**src/rtl/fp32_mac_sequencer.sv**
```systemverilog
// rtl/fp32_mac_sequencer.sv - frame capture, MAC issue/watchdog and TX hand-off for fp32_rx_mac_tx
module fp32_mac_sequencer #(
    parameter int          MAC_TIMEOUT = 1024,
    parameter int          CNT_W       = 16,
    parameter logic [31:0] ERR_PATTERN = 32'h7FC00000
) (
    input  logic             CLK_I,
    input  logic             RSTL_I,
    input  logic             RX_VALID_I,
    input  logic [95:0]      RX_DATA_I,
    output logic             RX_READY_O,
    output logic             MAC_START_O,
    output logic [31:0]      MAC_A_O,
    output logic [31:0]      MAC_B_O,
    output logic [31:0]      MAC_C_O,
    input  logic             MAC_DONE_I,
    input  logic [31:0]      MAC_RESULT_I,
    output logic             TX_VALID_O,
    output logic [31:0]      TX_DATA_O,
    input  logic             TX_READY_I,
    output logic             BUSY_O,
    output logic             ERR_TIMEOUT_O,
    output logic [CNT_W-1:0] FRAME_CNT_O
);

    localparam int               TMR_W    = $clog2(MAC_TIMEOUT) + 1;
    localparam logic [TMR_W-1:0] TMR_LAST = TMR_W'(MAC_TIMEOUT - 1);

    typedef enum logic [1:0] {
        ST_IDLE     = 2'd0,
        ST_ISSUE    = 2'd1,
        ST_MAC_WAIT = 2'd2,
        ST_SEND     = 2'd3
    } state_t;

    state_t           state;
    state_t           state_nxt;
    logic             seen;
    logic [TMR_W-1:0] timer;
    logic             accept;
    logic             take_result;
    logic             take_timeout;
    logic             tx_fire;

    always_ff @(posedge CLK_I or negedge RSTL_I) begin
        if (!RSTL_I) begin
            state <= ST_IDLE;
        end else begin
            state <= state_nxt;
        end
    end

    always_comb begin
        state_nxt    = state;
        accept       = 1'b0;
        take_result  = 1'b0;
        take_timeout = 1'b0;
        tx_fire      = 1'b0;
        RX_READY_O   = 1'b0;
        MAC_START_O  = 1'b0;
        TX_VALID_O   = 1'b0;
        BUSY_O       = 1'b1;
        case (state)
            ST_IDLE: begin
                RX_READY_O = 1'b1;
                BUSY_O     = 1'b0;
                if (RX_VALID_I && !seen) begin
                    accept    = 1'b1;
                    state_nxt = ST_ISSUE;
                end
            end
            ST_ISSUE: begin
                MAC_START_O = 1'b1;
                state_nxt   = ST_MAC_WAIT;
            end
            ST_MAC_WAIT: begin
                // A done arriving on the last watchdog cycle still counts as a result.
                if (MAC_DONE_I) begin
                    take_result = 1'b1;
                    state_nxt   = ST_SEND;
                end else if (timer == TMR_LAST) begin
                    take_timeout = 1'b1;
                    state_nxt    = ST_SEND;
                end
            end
            ST_SEND: begin
                TX_VALID_O = 1'b1;
                if (TX_READY_I) begin
                    tx_fire   = 1'b1;
                    state_nxt = ST_IDLE;
                end
            end
            default: begin
                state_nxt = ST_IDLE;
            end
        endcase
    end

    // seen blocks a level-held valid from re-triggering; only a low valid re-arms it.
    always_ff @(posedge CLK_I or negedge RSTL_I) begin
        if (!RSTL_I) begin
            seen <= 1'b0;
        end else if (!RX_VALID_I) begin
            seen <= 1'b0;
        end else if (accept) begin
            seen <= 1'b1;
        end
    end

    always_ff @(posedge CLK_I or negedge RSTL_I) begin
        if (!RSTL_I) begin
            MAC_A_O <= 32'd0;
            MAC_B_O <= 32'd0;
            MAC_C_O <= 32'd0;
        end else if (accept) begin
            MAC_A_O <= RX_DATA_I[31:0];
            MAC_B_O <= RX_DATA_I[63:32];
            MAC_C_O <= RX_DATA_I[95:64];
        end
    end

    always_ff @(posedge CLK_I or negedge RSTL_I) begin
        if (!RSTL_I) begin
            timer <= '0;
        end else if (state == ST_ISSUE) begin
            timer <= '0;
        end else if (state == ST_MAC_WAIT) begin
            timer <= timer + 1'b1;
        end
    end

    always_ff @(posedge CLK_I or negedge RSTL_I) begin
        if (!RSTL_I) begin
            TX_DATA_O     <= 32'd0;
            ERR_TIMEOUT_O <= 1'b0;
        end else if (take_result) begin
            TX_DATA_O <= MAC_RESULT_I;
        end else if (take_timeout) begin
            TX_DATA_O     <= ERR_PATTERN;
            ERR_TIMEOUT_O <= 1'b1;
        end
    end

    always_ff @(posedge CLK_I or negedge RSTL_I) begin
        if (!RSTL_I) begin
            FRAME_CNT_O <= '0;
        end else if (tx_fire) begin
            FRAME_CNT_O <= FRAME_CNT_O + 1'b1;
        end
    end

endmodule
```
**config.mk**
```make
export PLATFORM = ihp-sg13g2
export DESIGN_NAME = fp32_mac_sequencer
export DESIGN_NICKNAME = d
export VERILOG_FILES = /design/src/rtl/fp32_mac_sequencer.sv
export SDC_FILE = /design/constraint.sdc
export NUM_CORES = 1
export LEC_CHECK = 0
export BUFFER_PORTS_ARGS = -buffer_cell sg13g2_buf_2
export CELL_PAD_IN_SITES_DETAIL_PLACEMENT = 1
export CELL_PAD_IN_SITES_GLOBAL_PLACEMENT = 2
export CORE_UTILIZATION = 36
export DETAILED_ROUTE_END_ITERATION = 6
export PLACE_DENSITY_LB_ADDON = 0.1
export REMOVE_ABC_BUFFERS = 1
export SYNTH_ARGS = -nofsm -noshare
export SYNTH_HDL_FRONTEND = slang
export SYNTH_SLANG_ARGS = --single-unit
```
**constraint.sdc**
```tcl
create_clock -name CLK_I -period 1.9 [get_ports CLK_I]
set_input_delay 0.285 -clock CLK_I [delete_from_list [all_inputs] [get_ports CLK_I]]
set_output_delay 0.285 -clock CLK_I [all_outputs]
set_load 0.005 [all_outputs]
```
Word level (Yosys, flattened, before mapping). Index checks and enable logic that the tools add are counted.

Bits in registers: 159. Output and inout bits: 149. Bits of input ports: 133. Word-level logic and storage cells: 51.

Mux-type cells: 24. Bitwise logic cells: 1. Eq/ne operators: 8. Reduce and logical (&&, ||, !) cells: 7. $add $sub $neg: 2.

Operators by type and width (number): 2-to-1 mux 32 bit (2); 2-to-1 mux 11 bit (2); adder 16 x 1 -> 16 bit (second input constant) (1); 2-to-1 mux 1 bit (15); adder 11 x 1 -> 11 bit (second input constant) (1); == test 11 x 10 -> 1 bit (second input constant) (1); 2-to-1 mux 2 bit (4); one-hot mux 2 bit (4 select lines) (1); == test 2 bit (second input constant) (2); inequality test 2 bit (second input constant) (2); nonzero test 2 bit (2); inequality test 3 bit (second input constant) (1); AND reduction 3 bit (1); == test 2 x 1 -> 1 bit (second input constant) (1); logical NOT 2 bit (1); inequality test 2 x 1 -> 1 bit (second input constant) (1); AND reduction 2 bit (1); logical AND 1 bit (1); logical NOT 1 bit (1); NOT 1 bit (1).

Logic depth before layout (Yosys ltp). Gate-level depths: netlist of the first run.

Depth in word-level cells: 6. Gate-level depth with buffers: 8. Depth with buffers taken out: 4.

Worst setup path after synthesis of the first run. OpenSTA, ideal clock, no wires.

Kind: in2reg. From: input port RX_VALID_I. To: register MAC_B_O[10]. Required time: 1.778 ns. Stages on the path: 6. Slack: 0.803 ns. Setup time: 0.122 ns. Arrival time: 0.975 ns. Path through: inv_1 > nor4_1 > buf_2 > buf_4 > buf_4 > mux2_1.

Cells in the longest elaborated chain, start to end: 3.

Ends and longest elaborated chain: from (decl) (RTL line 9) `input logic RX_VALID_I,`; logical AND 1 bit (RTL line 67) `if (RX_VALID_I && !seen) begin`; 2-to-1 mux 1 bit (RTL line 67); 2-to-1 mux 1 bit (RTL line 63) `case (state)`; to (signal assigned) (RTL line 117) `MAC_B_O <= RX_DATA_I[63:32];`; to (decl) (RTL line 14) `output logic [31:0] MAC_B_O,`.

No other way between the ends. A chain may end at the register's enable or synchronous reset.

Final worst setup path of the first run.
From: register state[0]. To: output port MAC_START_O.

Cells in the longest elaborated chain, start to end: 2.

Ends and longest elaborated chain: from (decl) (RTL line 36) `state_t state;`; from (signal assigned) (RTL line 49) `state <= state_nxt;`; == test 2 x 1 -> 1 bit (RTL line 63); 2-to-1 mux 1 bit (RTL line 63); to (decl) (RTL line 12) `output logic MAC_START_O,`.

No other way between the ends.

==> flow_summary.json, run 1 <==
{
  "outcome": "complete, but fails checks",
  "violations": "fanout limit",
  "wire_per_inst_um": 35.7,
  "ctsHoldBuffers": 0,
  "post_cts_resized": 0,
  "hold_class": "input pin to flip-flop",
  "layout_min_cycle_time_ns": 1.70,
  "num_rows": 47,
  "grt_setup_unrepaired": "false",
  "pre_cts_slack_ns": 0.358,
  "cts_root_buf": "buf_8",
  "hold_violations": 0,
  "syn_avg_cell_area_sq_um": 24.7,
  "first_iter_violations": 128,
  "boundaryPins": 282,
  "arrival_ns": 1.42,
  "grt_max_degree": 17,
  "setup_slack_ns": 0.199,
  "yosysSeqAreaShare_pct": 65.6,
  "antenna_found_initial": 0,
  "path_cells": "buf_1 > buf_1 > buf_1 > nor2b_1 > buf_2",
  "powerDensity_nw_per_um2": 845,
  "gp_congestion": 0.612,
  "required_ns": 1.62,
  "drc": 0,
  "dp_cells": 797,
  "r2r-start": "state[1]",
  "slew_headroom_pct": 82.0,
  "cellLeakagePower_nw": 1060,
  "wirelength_um": 30300,
  "drv_fanout": 1,
  "fin_cells": 847,
  "yosys.cell_types.count": 30,
  "vias": 4972,
  "cts_tree": "done",
  "numCtsBuffers": 49,
  "clk_pin_slew_ns": 0.03,
  "whs_ns": 0.0785,
  "area_growth_pct": 35.4,
  "clkSinkCount": 159,
  "die_h_um": 217,
  "skew_ns": 0.00509,
  "reg2reg_to": "MAC_C_O[4]",
  "dieArea_sq_um": 46900,
  "cts_setup_buffers": 0,
  "critPathBufInv": 4,
  "crit_top_cell": "buf_1",
  "cp_slowest_stage_delay_ns": 0.22,
  "fmax_mhz": 588,
  "final_nets": 981,
  "insertion_delay_ns": 0.37,
  "htree_num_levels": 5,
  "fp.coreArea_sq_um": 32100,
  "synth_cells": 480,
  "ys_seq_elements": 159,
  "hp-start": "RX_VALID_I",
  "drive_gt1_share_pct": 40.4,
  "vdd_drop_max_v": 0.0112,
  "path_max_fanout": 8,
  "grt_pass1_wl_um": 44800,
  "tightest_slew_ns": 0.452,
  "place.port_buffers": 281,
  "post-route-period-util_pct": 89.5,
  "maxSlewViolCount": 0,
  "setup_violations": 0,
  "avgViaCountPerCell": 5.87,
  "worstHoldEndpoint": "seen",
  "cpMaxStageDelayCell": "dfrbpq_1",
  "reg2reg_slack_ns": 0.52,
  "ant_nets": 0,
  "grtUsageTotal_pct": 8.56,
  "whs_path_depth": 3,
  "die_w_um": 217,
  "reg2reg_depth": 5,
  "cp-start-kind": "flip-flop",
  "maxCapViolCount": 0,
  "crit_type": "flip-flop to output port",
  "syn_area_sq_um": 11900,
  "place_hpwl_um": 24600,
  "first_pass_iters": 4,
  "critPathCaptureType": "output port",
  "crit_family": "buffers and inverters",
  "fin_util_pct": 50.0,
  "cts_buffer_depth": 3,
  "initial_core_util_pct": 36.9,
  "ys_warn_count": 1,
  "gr-total-overflow": 0,
  "n_antenna_cell": 0,
  "grt_pass1_vias": 5657,
  "nWellTaps": 0
}
## power breakdown
group          switching [W]  total (W)  internal, W
clock                0.00110    0.00359      0.00250
sequential          0.000546    0.00706      0.00652
combinational        0.00121    0.00294      0.00173
total                0.00286     0.0136       0.0107
## how the worst max path moves through the flow
stage / from / to / slack, ns / cells after the start
finish: state[0] / MAC_START_O / 0.20 / 5
global route: state[0] / MAC_START_O / 0.04 / 5
CTS: state[0] / MAC_START_O / 0.17 / 5
detailed placement: RX_VALID_I / MAC_B_O[20] / 0.36 / 7
global placement: RX_VALID_I / MAC_B_O[7] / 0.42 / 7
floorplan: state[0] / MAC_A_O[0] / -5.40 / 2
## layout by cell type (no fill, tap or decap), types with 15 or more instances in the layout
master    instances
and2_1           30
buf_8            33
mux2_1          101
o21ai_1          15
dfrbpq_1        159
buf_16           16
a21o_1           24
buf_1            57
inv_1            22
buf_2           288
## worst min-delay path, cell delays in order
cell     delay, ns
buf_2         0.06
o21ai_1       0.04
inv_1         0.03
## synthesized netlist by cell type, drive strengths merged
| master | count | area, sq um |
|---|---|---|
| nand4 | 10 | 109 |
| xor2 | 3 | 43.5 |
| nor3 | 6 | 61.7 |
| o21ai | 15 | 136 |
| and2 | 30 | 272 |
| nand2b | 4 | 36.3 |
| mux2 | 101 | 1830 |
| nand3 | 7 | 63.5 |
| inv | 21 | 114 |
| nor4 | 6 | 76.2 |
| nor2b | 6 | 58.1 |
| a21o | 24 | 305 |
| nand2 | 11 | 79.8 |
| and3 | 2 | 25.4 |
| nor2 | 8 | 58.1 |
| or2 | 5 | 45.4 |
| xnor2 | 14 | 203 |
| buf | 29 | 347 |
| and4 | 4 | 59.9 |
| a21oi | 5 | 45.4 |
| dfrbpq | 159 | 7790 |
| a22oi | 7 | 75.9 |
| nand3b | 3 | 38.1 |
## sequential cells by signal, summed over array words and instances (netlist names)
name and count:
MAC_A_O 32, state 2, TX_DATA_O 32, MAC_C_O 32, timer 11, FRAME_CNT_O 16
ERR_TIMEOUT_O 1, MAC_B_O 32, seen 1
## final cells by class
| cell class | instances | area, sq um |
|---|---|---|
| inverters | 21 | 114 |
| clock inverters | 1 | 5.44 |
| fillers | 2000 | 16100 |
| flip-flops and latches | 159 | 7790 |
| repair buffers | 346 | 3040 |
| multi-input cells | 271 | 3630 |
| clock buffers | 49 | 1500 |
## stage by stage
stage | setup TNS (ns) | total power (W) | area, sq um
global route | 0 | 0.0142 | 16100
finish | 0 | 0.0136 | 16100
CTS | 0 | 0.0137 | 16100
global placement | 0 | 0.00999 | 14600
detailed placement | 0 | 0.0101 | 14600
floorplan | -523.25 | 0.00874 | 11500
## routing by layer
layer / wire length, um / GRT usage (%) / share of wire (%) / vias up
Metal1: - / - / - / 2534
Metal2: 15300 / 19.8 / 50 / 2405
Metal3: 14800 / 14.9 / 49 / 33
Metal4: 183 / 0.0745 / 0.60 / 0
Metal5: 0 / 0 / 0 / -
## cell families (layout without fill, tap and decap cells)
logic type             Yosys count  in the layout  synth area share (%)
flip-flops                     159            159                  65.6
AND/OR/NAND/NOR                102            102                  8.28
multiplexers                   101            101                  15.4
AO/OA/AOI/OAI                   51             51                  4.73
buffers and inverters           50            417                  3.88
XOR/XNOR                        17             17                  2.08
Note: power is estimated with default switching activity, not from simulation.
==> inputs of run 2 (changes only) <==
REMOVE_ABC_BUFFERS = default   (was 1)
==> run 2 against run 1 <==
The flow still finishes with violations (fanout limit). Total power shrank 0.15%. Cell area about the same. Wire length is 1.1% lower. Cell count is 0.59% lower. First-iteration DRC count grew 41%. Flip-flop and latch count stayed put. Core utilization about the same. Largest power group unchanged. Highest routed layer unchanged.
==> flow_summary.json, run 2 (synthesis results as in run 1) <==
{
  "arrival_ns": 1.14,
  "cts_root_buf": "buf_8",
  "required_ns": 1.62,
  "comb_power_share_pct": 21.5,
  "fmax_mhz": 702,
  "cts_buffer_depth": 3,
  "fp.coreArea_sq_um": 32100,
  "die_w_um": 217,
  "initial_core_util_pct": 36.9,
  "die_h_um": 217,
  "final_common_cell": "buf_2",
  "grt_setup_unrepaired": "false",
  "drive_gt1_share_pct": 40.6,
  "path_max_fanout": 8,
  "vias": 4932,
  "area_growth_pct": 35.3,
  "ctsHoldBuffers": 0,
  "setup_violations": 0,
  "gr-total-overflow": 0,
  "most-common-layout-cells": "buf_2 (286), dfrbpq_1 (159), mux2_1 (101), buf_1 (52), buf_8 (35)",
  "fin_area_sq_um": 16100,
  "crit_family": "buffers and inverters",
  "synth_nets": 613,
  "fillers": 2025,
  "crit_type": "flip-flop to output port",
  "numCtsBuffers": 49,
  "tightest_slew_ns": 0.432,
  "final_nets": 976,
  "critPathCaptureType": "output port",
  "post_cts_resized": 0,
  "drc": 0,
  "vdd_drop_max_v": 0.00767,
  "n_antenna_cell": 0,
  "powerDensity_nw_per_um2": 845,
  "fin_cells": 842,
  "ant_nets": 0,
  "critPathBufInv": 2,
  "outcome": "complete, but fails checks",
  "first_pass_iters": 4,
  "grt_max_degree": 17,
  "whs_ns": 0.0720,
  "post-route-period-util_pct": 75.0,
  "wirelength_um": 29900,
  "violations": "fanout limit",
  "tns_ns": 0,
  "pre_cts_slack_ns": 0.512,
  "nWellTaps": 0,
  "setup_slack_ns": 0.475,
  "switchingPower_w": 0.00283,
  "cp-start-kind": "flip-flop",
  "grtUsageTotal_pct": 8.42,
  "intPower_w": 0.0107,
  "cpMaxStageDelayCell": "dfrbpq_1",
  "skew_ns": 0.00565,
  "clkSinkCount": 159,
  "htree_num_levels": 5,
  "maxSlewViolCount": 0,
  "wire_per_inst_um": 35.6,
  "insertion_delay_ns": 0.37,
  "cts_setup_buffers": 0,
  "place_hpwl_um": 24200,
  "switching_share_pct": 20.9,
  "gp_congestion": 0.603,
  "num_rows": 47,
  "slew_headroom_pct": 82.8,
  "hold_violations": 0,
  "place.port_buffers": 281,
  "maxCapViolCount": 0,
  "drv_fanout": 1,
  "power.share.clock_pct": 26.5,
  "cp_slowest_stage_delay_ns": 0.27,
  "seqPwrFrac_pct": 52.0,
  "placedInstanceArea_sq_um": 14600,
  "grt_pass1_wl_um": 44300,
  "avgViaCountPerCell": 5.86,
  "cts_tree": "done",
  "first_iter_violations": 181,
  "dp_cells": 792,
  "hold_class": "input pin to flip-flop",
  "boundaryPins": 282,
  "antenna_found_initial": 0,
  "cellLeakagePower_nw": 1060,
  "clk_pin_slew_ns": 0.03,
  "grt_pass1_vias": 5569,
  "path_cells": "buf_1 > nor2b_1 > buf_2",
  "layout_min_cycle_time_ns": 1.42,
  "dieArea_sq_um": 46900
}
run 2: worst register-to-register path, stage by stage (launching register included):
cell      delay, ns
dfrbpq_1       0.24
and4_2         0.23
nand4_1        0.27
nor4_2         0.33
or2_1          0.16
run 2: stage by stage:
stage	total power [W]	util, %
detailed placement	0.0101	45.3
global route	0.0142	50.0
CTS	0.0137	50.0
finish	0.0136	50.0
global placement	0.00998	45.3
floorplan	0.00838	-
run 2: final timing paths:
| path | start | endpoint | slack [ns] | cells after the start |
|---|---|---|---|---|
| setup / recovery | state[0] | MAC_START_O | 0.48 | 3 |
| hold / removal | RX_VALID_I | seen | 0.07 | 3 |
| setup reg to reg | timer[0] | TX_DATA_O[22] | 0.55 | 4 |
| hold reg to reg | FRAME_CNT_O[15] | FRAME_CNT_O[15] | 0.28 | 1 |
| max in group asynchronous | RSTL_I | MAC_A_O[20] | 1.14 | 3 |
| min in group asynchronous | RSTL_I | MAC_B_O[16] | 0.17 | 1 |
run 2: power by group through the flow:
stage / sequential (W) / clock (W) / combinational, W
2_1_floorplan: 0.00698 / 0 / 0.00141
3_3_place_gp: 0.00708 / 0 / 0.00290
3_5_place_dp: 0.00709 / 0 / 0.00297
4_1_cts: 0.00708 / 0.00364 / 0.00299
5_1_grt: 0.00718 / 0.00379 / 0.00320
6_report: 0.00706 / 0.00359 / 0.00292
run 2: routing by layer:
metal   wire, um  vias to the layer above  part of all wire (%)  track usage (%)
Metal1         -                     2522                     -                -
Metal2     15300                     2380                    51             19.6
Metal3     14600                       30                    49             14.6
Metal4       102                        0                  0.34                0
Metal5         0                        -                     0                0
run 2: cell type report:
class | count | area, sq um | share of cell area, %
clock buffer | 49 | 1500 | 9.36
clock inverter | 1 | 5.44 | 0.0339
inverter | 21 | 114 | 0.711
multi-input combinational | 271 | 3630 | 22.6
sequential | 159 | 7790 | 48.5
timing repair buffer | 341 | 3030 | 18.9
==> inputs of run 3 (changes only) <==
CORE_UTILIZATION = 34   (was 36)
clock period = 1.4 ns   (was 1.9 ns; I/O delays follow)
==> run 3 against run 2 <==
The flow still finishes with violations (fanout limit). Cell count increased by 2.4%. First-iteration DRC count grew 4.4%. Flip-flop and latch count did not move. Clock power increased by 36%. Via count is 0.71% higher. Sequential power increased by 36%. Critical endpoint is now MAC_C_O[22]. Largest cell class unchanged. Highest routed layer is now Metal5.
==> flow_summary.json, run 3 (synthesis results as in run 1) <==
{
  "outcome": "complete, but fails checks",
  "violations": "fanout limit",
  "grt_pass1_vias": 5632,
  "drc": 0,
  "cp-start-kind": "input pin",
  "cp_slowest_stage_delay_ns": 0.35,
  "fmax_mhz": 759,
  "synth_nets": 613,
  "placedInstanceArea_sq_um": 14800,
  "wl_metal4_um": 65,
  "final_common_cell": "buf_2",
  "cts_setup_buffers": 0,
  "tightest_slew_ns": 0.243,
  "switchingPower_w": 0.00390,
  "required_ns": 1.65,
  "cts_root_buf": "buf_8",
  "grt_max_degree": 17,
  "cts_tree": "done",
  "cpMaxStageDelayCell": "dlygate4sd3_1",
  "path_cells": "dlygate4sd3_1 > buf_2 > inv_1 > nor4_2 > buf_8 > buf_2 > buf_8 > buf_2 > mux2_1",
  "skew_ns": 0.00522,
  "fin_area_sq_um": 16400,
  "clk_pin_slew_ns": 0.03,
  "vdd_drop_max_v": 0.00743,
  "htree_num_levels": 5,
  "crit_top_cell": "buf_2",
  "die_w_um": 222,
  "routed-wl-metal3_um": 15000,
  "drv_fanout": 1,
  "antenna_found_initial": 0,
  "ant_nets": 0,
  "post-route-period-util_pct": 94.1,
  "wl_metal2_um": 15800,
  "die_h_um": 222,
  "num_rows": 49,
  "grt_pass1_wl_um": 44200,
  "cts_buffer_depth": 3,
  "fp.coreArea_sq_um": 34500,
  "arrival_ns": 1.56,
  "avgViaCountPerCell": 5.76,
  "comb_power_share_pct": 22.2,
  "nWellTaps": 0,
  "critPathCaptureType": "flip-flop",
  "boundaryPins": 282,
  "initial_core_util_pct": 34.4,
  "vias": 4967,
  "hold_violations": 0,
  "maxCapViolCount": 0,
  "slew_headroom_pct": 90.3,
  "first_iter_violations": 189,
  "drive_gt1_share_pct": 41.5,
  "powerDensity_nw_per_um2": 1130,
  "place.port_buffers": 281,
  "whs_ns": 0.0248,
  "dieArea_sq_um": 49200,
  "fillers": 2186,
  "maxSlewViolCount": 0,
  "seqPwrFrac_pct": 51.6,
  "wire_per_inst_um": 35.9,
  "n_antenna_cell": 0,
  "first_pass_iters": 4,
  "hold_class": "input pin to flip-flop",
  "place_hpwl_um": 25200,
  "cellLeakagePower_nw": 1190,
  "final_nets": 996,
  "gr-total-overflow": 0,
  "power.share.clock_pct": 26.3,
  "path_max_fanout": 8,
  "wirelength_um": 30900,
  "grtUsageTotal_pct": 8.13,
  "most-common-layout-cells": "buf_2 (291), dfrbpq_1 (159), mux2_1 (101), buf_1 (51), buf_8 (42)",
  "insertion_delay_ns": 0.37,
  "layout_min_cycle_time_ns": 1.32,
  "grt_setup_unrepaired": "true",
  "setup_violations": 0,
  "intPower_w": 0.0147,
  "area_growth_pct": 38.4,
  "gp_congestion": 0.589,
  "numCtsBuffers": 49,
  "switching_share_pct": 21.0,
  "clkSinkCount": 159,
  "crit_type": "input pin to flip-flop"
}
## run 3: routing by layer
| metal | share of wire, % | GRT usage (%) | vias to the layer above |
|---|---|---|---|
| Metal4 | 0.21 | 0 | 6 |
| Metal2 | 51 | 18.9 | 2366 |
| Metal3 | 49 | 14.1 | 28 |
| Metal1 | - | - | 2567 |
| Metal5 | 0.058 | 0 | - |
## run 3: timing repair
item,in CTS,in global routing
resized for setup,2,1
gates cloned,0,0
hold buffers,2,5
setup endpoints to repair,8,2
endpoints found under the hold margin,2,5
## run 3: worst max-delay path, delay by kind of cell
kind | cells | cell delay (ns)
multiplexers | 1 | 0.19
buffers and inverters | 7 | 1.00
AND/OR/NAND/NOR | 1 | 0.15
## run 3: final timing paths
path,from,endpoint,slack (ns),cells past startpoint
min in group asynchronous,RSTL_I,MAC_A_O[29],0.20,2
max,RX_VALID_I,MAC_C_O[22],0.08,9
min,MAC_RESULT_I[26],TX_DATA_O[26],0.02,3
max reg2reg,state[0],MAC_C_O[22],0.10,6
max in group asynchronous,RSTL_I,MAC_B_O[0],0.77,3
min reg2reg,FRAME_CNT_O[15],FRAME_CNT_O[15],0.28,1
## run 3: final cells by class
type / count / area (sq um) / area share [%]
clock buffer: 49 / 1500 / 9.15
multi-input combinational: 271 / 3640 / 22.1
clock inverter: 1 / 5.44 / 0.0331
sequential: 159 / 7790 / 47.4
timing repair buffer: 361 / 3380 / 20.6
inverter: 21 / 114 / 0.696
## run 3: power by group through the flow
stage / sequential (W) / clock (W) / combinational [W]
6_report: 0.00958 / 0.00489 / 0.00412
3_3_place_gp: 0.00960 / 0 / 0.00410
3_5_place_dp: 0.00963 / 0 / 0.00417
2_1_floorplan: 0.00947 / 0 / 0.00191
4_1_cts: 0.00961 / 0.00495 / 0.00418
5_1_grt: 0.00977 / 0.00518 / 0.00447
## run 3: metrics by stage
stage	setup TNS, ns	utilization (%)	total power, W	setup WS [ns]	std cells
floorplan	0	-	0.0114	0.309	480
global placement	0	42.9	0.0137	0.159	804
detailed placement	-0.861	42.9	0.0138	-0.115	805
CTS	0	47.4	0.0188	0.0239	857
global route	-0.00473	47.6	0.0194	-0.00473	862
finish	0	47.6	0.0186	0.0827	862
